File: config.mk
export PLATFORM = ihp-sg13g2
export DESIGN_NAME = io_ctrl
export DESIGN_NICKNAME = d
export VERILOG_FILES = /design/src/rtl/io_ctrl.sv
export SDC_FILE = /design/constraint.sdc
export NUM_CORES = 1
export LEC_CHECK = 0
export BUFFER_PORTS_ARGS = -buffer_cell sg13g2_buf_4
export CORE_AREA = 22 22 85 88
export DETAILED_ROUTE_END_ITERATION = 6
export DIE_AREA = 0 0 107 110
export PLACE_DENSITY = 0.66
export SETUP_SLACK_MARGIN = 0.5
export SLEW_MARGIN = 25
export SYNTH_ARGS = -nofsm -noshare
export SYNTH_HDL_FRONTEND = slang
export SYNTH_SLANG_ARGS = --single-unit
File: constraint.sdc
create_clock -name clk -period 1.2 [get_ports clk]
set_clock_uncertainty 0.15 [all_clocks]
set_input_delay 0.18 -clock clk [delete_from_list [all_inputs] [get_ports clk]]
set_output_delay 0.18 -clock clk [all_outputs]
set_load 0.01 [all_outputs]
File: src/rtl/io_ctrl.sv
// io_ctrl: sequences the STIN/LOUT I/O instructions between the core and the
// external switches/LEDs.
//   STIN (read_in)   - stalls the PC and runs a valid/ready input handshake. It then
//                      issues one register-file write carrying the captured word.
//   LOUT (write_out) - loads the LED register and raises out_valid. It stalls only
//                      when a previous word is still unacknowledged.
// Optional feature macro: IO_TIMEOUT_EN. It aborts a STIN that waits TIMEOUT cycles
// for in_valid, writes 0 to the register file and sets the sticky timeout flag.
// Ports:
//   clk, n_reset                   clock, asynchronous active-low reset
//   read_in, write_out             decoder strobes (sampled only in idle)
//   out_data                       register-file read data to display
//   in_data, in_valid, in_ready    input handshake
//   out_reg, out_valid, out_ack    output handshake
//   stall                          hold PC / suppress core register write
//   rf_we, rf_wdata                STIN register-file write port
//   timeout                        sticky STIN-abort flag
module io_ctrl #(
    parameter int unsigned W       = 8,
    parameter int unsigned TIMEOUT = 255
) (
    input  logic         clk,
    input  logic         n_reset,
    input  logic         read_in,
    input  logic         write_out,
    input  logic [W-1:0] out_data,
    input  logic [W-1:0] in_data,
    input  logic         in_valid,
    output logic         in_ready,
    output logic [W-1:0] out_reg,
    output logic         out_valid,
    input  logic         out_ack,
    output logic         stall,
    output logic         rf_we,
    output logic [W-1:0] rf_wdata,
    output logic         timeout
);

    typedef enum logic [1:0] {StIdle, StWaitIn, StWrite, StWaitAck} state_e;

    state_e         state_q, state_d;
    logic [W-1:0]   out_reg_q, out_reg_d;
    logic [W-1:0]   rf_wdata_q, rf_wdata_d;
    logic           out_valid_q, out_valid_d;
    logic           stall_c, in_ready_c, rf_we_c;
    logic           capture, abort, load;
    logic           expire;

`ifdef IO_TIMEOUT_EN
    localparam int unsigned CW = (TIMEOUT > 1) ? $clog2(TIMEOUT) : 1;

    logic [CW-1:0] cnt_q, cnt_d;
    logic          timeout_q, timeout_d;

    // Counts completed WAIT_IN cycles. The last allowed cycle is TIMEOUT-1.
    assign expire = (cnt_q == CW'(TIMEOUT - 1));

    always_comb begin
        cnt_d     = '0;
        timeout_d = timeout_q | abort;
        if (state_q == StWaitIn && state_d == StWaitIn) begin
            cnt_d = cnt_q + CW'(1);
        end
    end

    always_ff @(posedge clk or negedge n_reset) begin
        if (!n_reset) begin
            cnt_q     <= '0;
            timeout_q <= 1'b0;
        end else begin
            cnt_q     <= cnt_d;
            timeout_q <= timeout_d;
        end
    end

    assign timeout = timeout_q;
`else
    assign expire  = 1'b0;
    assign timeout = 1'b0;
`endif

    always_comb begin
        state_d    = state_q;
        stall_c    = 1'b0;
        in_ready_c = 1'b0;
        rf_we_c    = 1'b0;
        capture    = 1'b0;
        abort      = 1'b0;
        load       = 1'b0;
        unique case (state_q)
            StIdle: begin
                // read_in has priority over an (illegal) simultaneous write_out
                if (read_in) begin
                    stall_c    = 1'b1;
                    in_ready_c = 1'b1;
                    if (in_valid) begin
                        capture = 1'b1;
                        state_d = StWrite;
                    end else begin
                        state_d = StWaitIn;
                    end
                end else if (write_out) begin
                    if (out_valid_q && !out_ack) begin
                        stall_c = 1'b1;
                        state_d = StWaitAck;
                    end else begin
                        load = 1'b1;
                    end
                end
            end
            StWaitIn: begin
                stall_c    = 1'b1;
                in_ready_c = 1'b1;
                if (in_valid) begin
                    capture = 1'b1;
                    state_d = StWrite;
                end else if (expire) begin
                    abort   = 1'b1;
                    state_d = StWrite;
                end
            end
            StWrite: begin
                stall_c = 1'b1;
                rf_we_c = 1'b1;
                state_d = StIdle;
            end
            StWaitAck: begin
                // Release the PC on the ack edge so the LOUT is not re-issued
                if (out_ack) begin
                    load    = 1'b1;
                    state_d = StIdle;
                end else begin
                    stall_c = 1'b1;
                end
            end
            default: state_d = StIdle;
        endcase
    end

    always_comb begin
        rf_wdata_d  = rf_wdata_q;
        out_reg_d   = out_reg_q;
        out_valid_d = out_valid_q;
        if (capture) begin
            rf_wdata_d = in_data;
        end else if (abort) begin
            rf_wdata_d = '0;
        end
        // A load in the same cycle as an ack wins
        if (load) begin
            out_reg_d   = out_data;
            out_valid_d = 1'b1;
        end else if (out_ack) begin
            out_valid_d = 1'b0;
        end
    end

    always_ff @(posedge clk or negedge n_reset) begin
        if (!n_reset) begin
            state_q     <= StIdle;
            out_reg_q   <= '0;
            out_valid_q <= 1'b0;
            rf_wdata_q  <= '0;
        end else begin
            state_q     <= state_d;
            out_reg_q   <= out_reg_d;
            out_valid_q <= out_valid_d;
            rf_wdata_q  <= rf_wdata_d;
        end
    end

    // Gate the decoded strobes so they drop the moment reset asserts
    assign stall     = stall_c & n_reset;
    assign in_ready  = in_ready_c & n_reset;
    assign rf_we     = rf_we_c & n_reset;
    assign out_reg   = out_reg_q;
    assign out_valid = out_valid_q;
    assign rf_wdata  = rf_wdata_q;

endmodule
# --- Word level (Yosys, flattened, before mapping) ---
# Index checks and enable logic that the tools add are counted.
totals:
  register_bits: 19
  latch_bits: 0
  mem_bits_rw: 0
  mem_bits_ro: 0
  in_bits: 22
  output_inout_bits: 21
  elab_cells: 46
  mem_count: 0
classes:
  n_addsub: 0
  multipliers: 0
  div_mod_pow: 0
  magnitude_cmp: 0
  n_eq_ne: 7
  shifts: 0
  muxes: 26
  bitwise: 3
  n_reduce_logical: 6
op_table:
  columns: ["op", "n"]
  rows:
  - ["2-to-1 mux 1 bit", 14]
  - ["2-to-1 mux 2 bit", 6]
  - ["2-to-1 mux 8 bit", 1]
  - ["case mux 2 bit (4 select lines)", 1]
  - ["!= test 3 bit (second input constant)", 2]
  - ["case mux 1 bit (2 select lines)", 3]
  - ["== test 2 bit (second input constant)", 2]
  - ["!= test 2 bit (second input constant)", 2]
  - ["AND reduction 4 bit", 1]
  - ["AND 1 bit", 3]
  - ["case mux 1 bit (3 select lines)", 1]
  - ["== test 2 x 1 -> 1 bit (second input constant)", 1]
  - ["zero test 2 bit", 1]
  - ["nonzero test 2 bit", 1]
  - ["OR reduction 2 bit", 1]
  - ["logical AND 1 bit", 1]
  - ["zero test 1 bit", 1]

# --- Longest topological paths before layout ---
# Gate-level depths: netlist (run 1).
depth:
  word_depth: 7
  ltp_mapped: 4
  depth_no_buf: 4

# --- Worst setup path before layout (run 1) ---
# Ideal clock, no wire load.
synth_path:
  kind: "register to register"
  from: "reg state_q[0]"
  to: "reg out_reg_q[0] (netlist: out_reg[0])"
  arrival_time_ns: 0.770
  slack_ns: 0.158
  stages_incl_launch_ff: 5
  cell_sequence: "dfrbpq_1 nor2_2 nand4_1 nand2_2 mux2_1"
synth_via:
  elab_chain_cells: 2
  word_cells_on_any_way: 3
synth_lines:
  columns: ["item", "line_no", "text"]
  rows:
  - ["from (decl)", "41", "state_e state_q, state_d;"]
  - ["from (signal assigned)", "160", "state_q <= StIdle;"]
  - ["from (signal assigned)", "165", "state_q <= state_d;"]
  - ["== test 2 bit / zero test 2 bit (equally long branches)", "90", "unique case (state_q)"]
  - ["case mux 1 bit (2 select lines) (*)", "90", null]
  - ["to (signal assigned)", "166", "out_reg_q <= out_reg_d;"]
  - ["to (decl)", "42", "logic [W-1:0] out_reg_q, out_reg_d;"]
# Every way passes the cells marked *; elsewhere a longest branch is shown, timed or not.
# A chain may end at the register's enable or synchronous reset.

# --- Worst setup path after layout (run 1) ---
layout_path:
  from: "reg state_q[1]"
  to: "out stall"
layout_via:
  elab_chain_cells: 4
  word_cells_on_any_way: 7
layout_lines:
  columns: ["item", "line_no", "text"]
  rows:
  - ["== test 2 x 1 -> 1 bit / == test 2 bit (equally long branches)", "90", null]
  - ["OR reduction 2 bit (no source line)", null, null]
  - ["case mux 1 bit (3 select lines) (*)", "90", null]
  - ["AND 1 bit (*)", "173", "assign stall = stall_c & n_reset;"]
  - ["to (decl)", "33", "output logic stall,"]
# Marked as above.

==> out/results.md, run 1 <==
### Critical path
* Crit path required time: 0.87 ns
* slowest cell delay on critical path: 0.23 ns
* worst setup path startpoint: state_q[1]
* critical path launch point type: flop
* Worst setup EP type: primary output
* cell breakdown of the critical path: nand3_1, nand2_1, nor2_1, buf_4
* Worst Path Arrival: 0.76 ns
* slowest cell on the critical path: dfrbpq_2
* maximum fanout along the worst path: 5
* class of the most critical setup path: reg2out
* startpoint of the worst-slack reg-to-reg timing path: state_q[0]

### Global route
* global-route track usage on Metal3: 0.06306
* Metal4 demand-to-capacity share in global routing: 0
* busiest layer in global routing: Metal2
* Total GRT Usage: 0.04655
* initial antenna violation count: 0
* via count of the first global-routing pass: 764
* wire length of the first global-routing pass: 5587 um
* maximum number of pins on one net before global-route repair: 9
* GR Overflow Total: 0
* global-route track usage on Metal2: 0.1307

### Pwr
* Max rail drop VDD: 12.92 mV
* Total Power: 3050 uW
* leakage component of the power: 0.1184 uW
* PwrDens: 1182 nW/um^2

### Synthesis
* share of the synthesized area in compound gates (AO/OA/AOI/OAI): 0.02532
* Synth Cell Area: 1433 sq um
* net count of the mapped netlist: 81
* XOR/XNOR share of the synthesized area: 0
* multiplexer share of the synthesized area: 0.2025
* area share of the largest cell type after synthesis: 0.6494
* cell taking the most area after synthesis: dfrbpq_1
* cell count after synthesis: 59
* main combinational cell family by area after synthesis: multiplexers
* Simple-Gate Fraction of Synth Area: 0.09747
* fraction of the yosys area taken by sequential cells: 0.6494
* count of unique library cells instantiated by Yosys: 18
* post-synthesis sequential element count: 19
* per-instance average area after synthesis: 24.29 sq um
* cells taking the most area after synthesis: dfrbpq_1, mux2_1, o21ai_1, inv_1, nand3_1
* number of warnings reported in the yosys synthesis log: 1

### Timing
* final setup fails: 0
* summed negative setup slack over all endpoints: 0 ns
* number of max-fanout violations in the final report: 0
* transition time of the tightest slew-check pin: 0.2116 ns
* min cycle time layout: 1.086 ns
* Fin. Hold Viols: 0
* Max Clock Freq: 921.0 MHz
* setup repair after global routing missed its margin: yes
* final cycle utilization of the critical path: 0.9048
* slew margin rel.: 0.9156
* final slew viol count: 0

### CTS
* hold buffers post-CTS: 0
* insertion delay of the later-clocked pin in the worst-skew pair: 0.19 ns
* number of buffers inserted during clock tree synthesis: 5
* CTS sink count: 19
* maximum clock insertion buffer count: 2
* deepest level of the CTS H-tree: 2
* Clock Pin Slew Worst Setup and Hold Paths: 0.07 ns
* clock tree root driver cell: buf_2
* clock tree from TritonCTS: done

### Detailed routing
* Metal2 layer wirelength in the final routing: 2407 um
* amount of wire on Metal4 after detailed routing: 50 um
* WL/cell: 27.27 um
* drt first pass iters: 4
* routed wire length: 3899 um
* Antenna Violating Nets Remaining: 0
* routed length on Metal3: 1441 um
* via count: 702
* drt via density: 4.909
* Detailed Route Iter0 Violations: 48
* DR DRC count: 0

### Flow run
* max-cap violation count: 0

### Layout
* fraction of layout cells with a size suffix above 1: 0.5385
* final core area utilization: 0.6385
* fill cell total of the finished layout: 194
* P&R area growth vs syn: 80.00%
* post-layout instance area: 2580 sq um
* Antenna Cells: 0
* leading cell type in the layout, fill and taps excluded: buf_1
* number of nets in the finished design: 164
* highest-count cells in the layout ignoring fill and taps: buf_1, buf_4, mux2_1, dfrbpq_2, buf_8

### Floorplan
* standard cell core area: 4041 sq um
* width of the chip: 107 um
* number of top-level design ports: 43
* Die ar.: 11770 sq um
* initial core utilization: 0.3547
* num tapcells: 0
* Die Height: 110 um
* standard-cell row count: 17

### Worst hold path
* launch point of the worst hold path: out_data[3]
* path category of the worst min-delay check: in2reg

### Run status
* outcome: completed

### Place
* post-place instance area: 2061 sq um
* final HPWL from detailed placement: 2663 um
* routability-driven placement congestion ratio: 0.5025
* total of buffers placed on input and output ports: 41

[synthesized netlist by cell type]
cell type and count:
nand3b_1 1, dfrbpq_1 19, tielo 1, nand2b_1 1, nor3_1 2, o21ai_1 3
nand4_1 1, nand2_1 1, nor4_1 1, buf_1 1, nand3_1 2, inv_1 4
nor2_1 2, nor3_2 1, a21oi_1 1, nor2_2 1, mux2_1 16, nand2_2 1
[report_power, final]
group / total, uW / internal [uW] / switching, uW
logic: 1300 / 909 / 394
clock network: 243 / 104 / 139
registers: 1500 / 1340 / 168
[worst paths after layout]
path / slack (ns) / cells after the start / to
setup / recovery: 0.11 / 4 / stall
hold / removal: 0.02 / 2 / out_reg[3]
setup reg to reg: 0.12 / 5 / out_reg[6]
hold reg to reg: 0.19 / 1 / rf_wdata[7]
max in group asynchronous: 0.58 / 2 / out_reg[7]
min in group asynchronous: 0.03 / 1 / out_valid
[logic make-up (layout without fill, tap and decap cells)]
group | Yosys count | in the layout
flip-flops | 19 | 19
AO/OA/AOI/OAI | 4 | 4
multiplexers | 16 | 16
other | 1 | 1
AND/OR/NAND/NOR | 14 | 14
buffers and inverters | 5 | 89
[worst max-delay path: cells and delay by family, from the launching register on]
kind,cells,cell delay (ns)
DFF,1,0.23
buffers and inverters,1,0.08
and+or+nand+nor,3,0.27
[per-layer routing]
layer   vias to the layer above  part of all wire
Metal1                      386                 -
Metal2                      307              0.62
Metal3                        9              0.37
Metal4                        0             0.013
Metal5                        -                 0
[metrics by stage]
| step | hold slack (ns) | instances | worst slack [ns] |
|---|---|---|---|
| after floorplan | 0.1270 | 59 | 0.1882 |
| after global placement | 0.1610 | 104 | 0.06691 |
| after detailed placement | 0.1621 | 104 | 0.04893 |
| after CTS | 0.01419 | 136 | 0.07313 |
| after global routing | 0.001264 | 143 | 0.05224 |
| final | 0.02106 | 143 | 0.1142 |
[area by class of cell]
type                       instances  area [sq um]  area share
timing repair buffer              77          1023      0.3966
sequential                        19         959.8      0.3720
multi-input combinational         34         500.8      0.1941
clock buffer                       7         59.88     0.02321
inverter                           4         23.59    0.009142
tie                                1         7.258    0.002813
clock inverter                     1         5.443    0.002110
[what timing repair did]
item,CTS,global route
setup buffers,24,7
endpoints found under the setup margin,39,39
resized for setup,31,10
pin swaps,5,9
Note: power is estimated with default switching activity, not from simulation.
==> run 2: changes to the inputs <==
--- a/config.mk
+++ b/config.mk
@@ -7,6 +7,7 @@
 export LEC_CHECK = 0
 export BUFFER_PORTS_ARGS = -buffer_cell sg13g2_buf_4
 export CORE_AREA = 22 22 85 88
+export CTS_CLUSTER_SIZE = 4
 export DETAILED_ROUTE_END_ITERATION = 6
 export DIE_AREA = 0 0 107 110
 export PLACE_DENSITY = 0.66
==> constraint.sdc (replaced) <==
create_clock -name clk -period 1.3 [get_ports clk]
set_clock_uncertainty 0.15 [all_clocks]
set_input_delay 0.195 -clock clk [delete_from_list [all_inputs] [get_ports clk]]
set_output_delay 0.195 -clock clk [all_outputs]
set_load 0.01 [all_outputs]
==> out/results.md, run 2 (synthesis results as in run 1) <==
### Detailed routing
* drt via density: 5.090
* DR DRC count: 0
* Detailed Route Iter0 Violations: 35
* routed wire length: 3819 um
* drt first pass iters: 4
* Antenna Violating Nets Remaining: 0
* WL/cell: 26.34 um
* via count: 738

### Global route
* initial antenna violation count: 0
* maximum number of pins on one net before global-route repair: 9
* via count of the first global-routing pass: 775
* wire length of the first global-routing pass: 5702 um
* GR Overflow Total: 0
* Total GRT Usage: 0.04672

### Floorplan
* Die ar.: 11770 sq um
* initial core utilization: 0.3547
* number of top-level design ports: 43
* standard-cell row count: 17
* width of the chip: 107 um
* num tapcells: 0
* standard cell core area: 4041 sq um
* Die Height: 110 um

### CTS
* maximum clock insertion buffer count: 2
* clock tree from TritonCTS: done
* insertion delay of the later-clocked pin in the worst-skew pair: 0.19 ns
* hold buffers post-CTS: 0
* deepest level of the CTS H-tree: 2
* Clock Pin Slew Worst Setup and Hold Paths: 0.07 ns
* CTS sink count: 19
* number of buffers inserted during clock tree synthesis: 5
* clock tree root driver cell: buf_2

### Layout
* number of nets in the finished design: 166
* fraction of layout cells with a size suffix above 1: 0.5517
* P&R area growth vs syn: 83.67%
* footprint of the multi-input gates: 500.8 sq um
* highest-count cells in the layout ignoring fill and taps: buf_1, buf_4, dfrbpq_2, buf_8, mux2_1
* sequential standard cell area: 965.3 sq um
* fill cell total of the finished layout: 187
* post-route insts no fill: 145
* Antenna Cells: 0
* leading cell type in the layout, fill and taps excluded: buf_1

### Flow run
* max-cap violation count: 0

### Critical path
* maximum fanout along the worst path: 2
* Worst setup EP type: flop
* Worst Path Arrival: 1.05 ns
* critical path launch point type: flop
* Crit path required time: 1.23 ns
* class of the most critical setup path: reg2reg

### Pwr
* fraction of power spent switching nets: 0.2306
* Max rail drop VDD: 5.305 mV
* leakage component of the power: 0.1174 uW
* Internal: 2232 uW
* PwrDens: 1102 nW/um^2
* logic gate share of total power: 0.439
* P_sw: 668.7 uW
* register share of total power: 0.482
* share of power burned in the clock network: 0.080

### Timing
* final slew viol count: 0
* setup repair after global routing missed its margin: yes
* final cycle utilization of the critical path: 0.8623
* Fin. Hold Viols: 0
* final setup fails: 0
* summed negative setup slack over all endpoints: 0 ns
* Max Clock Freq: 892.0 MHz
* transition time of the tightest slew-check pin: 0.2191 ns
* number of max-fanout violations in the final report: 0
* slew margin rel.: 0.9126
* min cycle time layout: 1.121 ns

### Worst hold path
* path category of the worst min-delay check: in2reg

### Place
* number of instances in the placed design: 102
* routability-driven placement congestion ratio: 0.5289
* total of buffers placed on input and output ports: 41
* final HPWL from detailed placement: 2594 um

### Run status
* outcome: completed

==> run 2: changes by cell type in the layout (fill, tap and decap cells not counted), sizes merged <==
cell,change
buf,+2
==> run 2: area by class of cell <==
cell class              instances  area share
tie cells                       1    0.002757
clock inverters                 1    0.002068
flip-flops and latches         19      0.3666
multi-input cells              34      0.1902
repair buffers                 79      0.4066
clock buffers                   7     0.02274
inverters                       4    0.008959
==> run 2: power by group through the flow <==
stage | registers [uW] | logic [uW] | clock network (uW)
detailed placement | 1330 | 767 | 0
global route | 1420 | 1350 | 259
CTS | 1380 | 1170 | 232
finish | 1400 | 1270 | 231
floorplan | 1340 | 278 | 0
global placement | 1320 | 766 | 0
==> run 2: metrics by stage <==
stage	power, uW	worst slack (ns)	hold slack [ns]	area (sq um)	util
after floorplan	1622	0.2880	0.1420	1435	-
after global placement	2083	0.1620	0.1629	2047	0.5065
after detailed placement	2093	0.1088	0.1632	2047	0.5065
after CTS	2779	0.1741	0.03350	2518	0.6233
after global routing	3030	0.1027	0.008389	2633	0.6515
final	2900	0.1789	0.03729	2633	0.6515
==> run 2: final timing paths <==
kind | slack [ns] | endpoint | depth (start not counted) | start
hold reg to reg | 0.20 | rf_wdata[0] | 1 | rf_wdata[0]
hold / removal | 0.04 | rf_wdata[6] | 2 | in_data[6]
setup reg to reg | 0.18 | state_q[1] | 9 | out_valid
setup / recovery | 0.18 | state_q[1] | 9 | out_valid
min in group asynchronous | 0.05 | state_q[0] | 1 | n_reset
max in group asynchronous | 0.67 | rf_wdata[5] | 2 | n_reset
==> run 2: timing repair <==
item                                    in CTS  in global routing
pin swaps                                    7                  5
setup buffers                               28                  7
endpoints found under the setup margin      39                 39
resized for setup                           38                  9
==> run 2: routing by layer <==
layer	vias up	global-route usage	routed length, um
Metal1	393	-	-
Metal2	330	0.1148	2003
Metal3	15	0.07611	1740
Metal4	0	0	75
Metal5	-	0	0
==> run 2: worst max-delay path, stage by stage (launching register included) <==
cell      delay (ns)
dfrbpq_2        0.20
nand2b_1        0.06
nor2_2          0.04
nor4_2          0.12
buf_1           0.11
buf_1           0.07
buf_1           0.07
buf_2           0.08
buf_8           0.07
o21ai_1         0.05
==> run 3: changes to the inputs <==
--- a/config.mk
+++ b/config.mk
@@ -6,11 +6,13 @@
 export NUM_CORES = 1
 export LEC_CHECK = 0
 export BUFFER_PORTS_ARGS = -buffer_cell sg13g2_buf_4
+export CELL_PAD_IN_SITES_DETAIL_PLACEMENT = 0
+export CELL_PAD_IN_SITES_GLOBAL_PLACEMENT = 1
 export CORE_AREA = 22 22 85 88
 export CTS_CLUSTER_SIZE = 4
 export DETAILED_ROUTE_END_ITERATION = 6
 export DIE_AREA = 0 0 107 110
-export PLACE_DENSITY = 0.66
+export PLACE_DENSITY_LB_ADDON = 0.1
 export SETUP_SLACK_MARGIN = 0.5
 export SLEW_MARGIN = 25
 export SYNTH_ARGS = -nofsm -noshare
==> out/results.md, run 3 (synthesis results as in run 1) <==
### CTS
* hold buffers post-CTS: 0
* CTS sink count: 19
* number of buffers inserted during clock tree synthesis: 5
* deepest level of the CTS H-tree: 2
* clock tree from TritonCTS: done
* Clock Pin Slew Worst Setup and Hold Paths: 0.06 ns
* clock tree root driver cell: buf_2
* insertion delay of the later-clocked pin in the worst-skew pair: 0.19 ns
* maximum clock insertion buffer count: 2

### Pwr
* leakage component of the power: 0.1157 uW
* Total Power: 2839 uW
* Max rail drop VDD: 11.62 mV
* PwrDens: 1086 nW/um^2

### Global route
* wire length of the first global-routing pass: 5162 um
* GR Overflow Total: 0
* maximum number of pins on one net before global-route repair: 9
* initial antenna violation count: 0
* Total GRT Usage: 0.04304
* via count of the first global-routing pass: 742

### Floorplan
* num tapcells: 0
* Die Height: 110 um
* standard-cell row count: 17
* Die ar.: 11770 sq um
* width of the chip: 107 um
* number of top-level design ports: 43
* initial core utilization: 0.3547
* standard cell core area: 4041 sq um

### Critical path
* critical path launch point type: flop
* startpoint of the worst-slack reg-to-reg timing path: state_q[1]
* worst reg2reg endpoint: out_reg[7]
* depth of the worst register-to-register path: 5
* Crit path required time: 1.22 ns
* register-to-register setup slack: 0.17 ns
* Worst Path Arrival: 1.05 ns
* class of the most critical setup path: reg2reg
* Worst setup EP type: flop
* maximum fanout along the worst path: 8

### Timing
* Fin. Hold Viols: 0
* summed negative setup slack over all endpoints: 0 ns
* final setup fails: 0
* min cycle time layout: 1.127 ns
* transition time of the tightest slew-check pin: 0.2210 ns
* number of max-fanout violations in the final report: 0
* slew margin rel.: 0.9118
* final cycle utilization of the critical path: 0.8668
* final slew viol count: 0
* Max Clock Freq: 887.4 MHz
* setup repair after global routing missed its margin: yes

### Place
* number of instances in the placed design: 104
* routability-driven placement congestion ratio: 0.5291
* total of buffers placed on input and output ports: 41
* final HPWL from detailed placement: 2548 um

### Layout
* number of nets in the finished design: 166
* highest-count cells in the layout ignoring fill and taps: buf_1, buf_4, dfrbpq_2, buf_8, mux2_1
* P&R area growth vs syn: 82.41%
* leading cell type in the layout, fill and taps excluded: buf_1
* post-route insts no fill: 145
* Antenna Cells: 0
* fraction of layout cells with a size suffix above 1: 0.5448
* final core area utilization: 0.6471

### Worst hold path
* path category of the worst min-delay check: in2async

### Detailed routing
* Antenna Violating Nets Remaining: 0
* drt first pass iters: 2
* WL/cell: 24.83 um
* DR DRC count: 0
* amount of wire on Metal4 after detailed routing: 58 um
* Detailed Route Iter0 Violations: 27
* Metal2 layer wirelength in the final routing: 2126 um
* via count: 692
* routed length on Metal3: 1416 um
* drt via density: 4.772
* routed wire length: 3600 um

### Flow run
* max-cap violation count: 0

### Run status
* outcome: completed

## run 3: worst max-delay path by stage
stage	startpoint	endpoint	slack (ns)	cells after the start
after floorplan	state_q[0]	out_reg[0]	0.29	4
after global placement	out_ack	out_reg[4]	0.16	5
after detailed placement	read_in	out_reg[7]	0.14	5
after CTS	out_valid	stall	0.17	5
after global routing	state_q[0]	out_reg[7]	0.11	4
final	state_q[1]	out_reg[7]	0.17	5
## run 3: cell type report
class	instances	area, sq um
flip-flops and latches	19	965.3
clock buffers	7	59.88
multi-input cells	34	506.2
repair buffers	79	1047
fillers	198	1426
inverters	4	23.59
tie cells	1	7.258
clock inverters	1	5.443
## run 3: routing by layer
| layer | global-route usage | part of all wire | vias to the layer above |
|---|---|---|---|
| Metal5 | 0 | 0 | - |
| Metal1 | - | - | 389 |
| Metal3 | 0.06210 | 0.39 | 10 |
| Metal4 | 0 | 0.016 | 0 |
| Metal2 | 0.1160 | 0.59 | 293 |
## run 3: what timing repair did
action                     4_1_cts  5_1_grt
cloned                           0        0
resized for setup               33       14
setup buffers                   27        6
setup endpoints to repair       39       39
pin swaps                        4        4
## run 3: stage by stage
stage	hold slack (ns)	worst slack, ns	area [sq um]
CTS	0.02979	0.1718	2511
detailed placement	0.1622	0.1376	2061
floorplan	0.1420	0.2880	1435
global route	0.009897	0.1140	2615
finish	0.03959	0.1732	2615
global placement	0.1607	0.1620	2061
## run 3: power by group
group | switching [uW] | internal (uW)
logic | 363 | 866
clock network | 122 | 95.8
registers | 149 | 1240
total | 634 | 2200
## run 3: worst max-delay path, stage by stage, from the launching register on
cell and delay [ns]:
dfrbpq_2 0.21, buf_1 0.08, inv_2 0.06, nand4_1 0.15
nand2_2 0.17, mux2_1 0.19
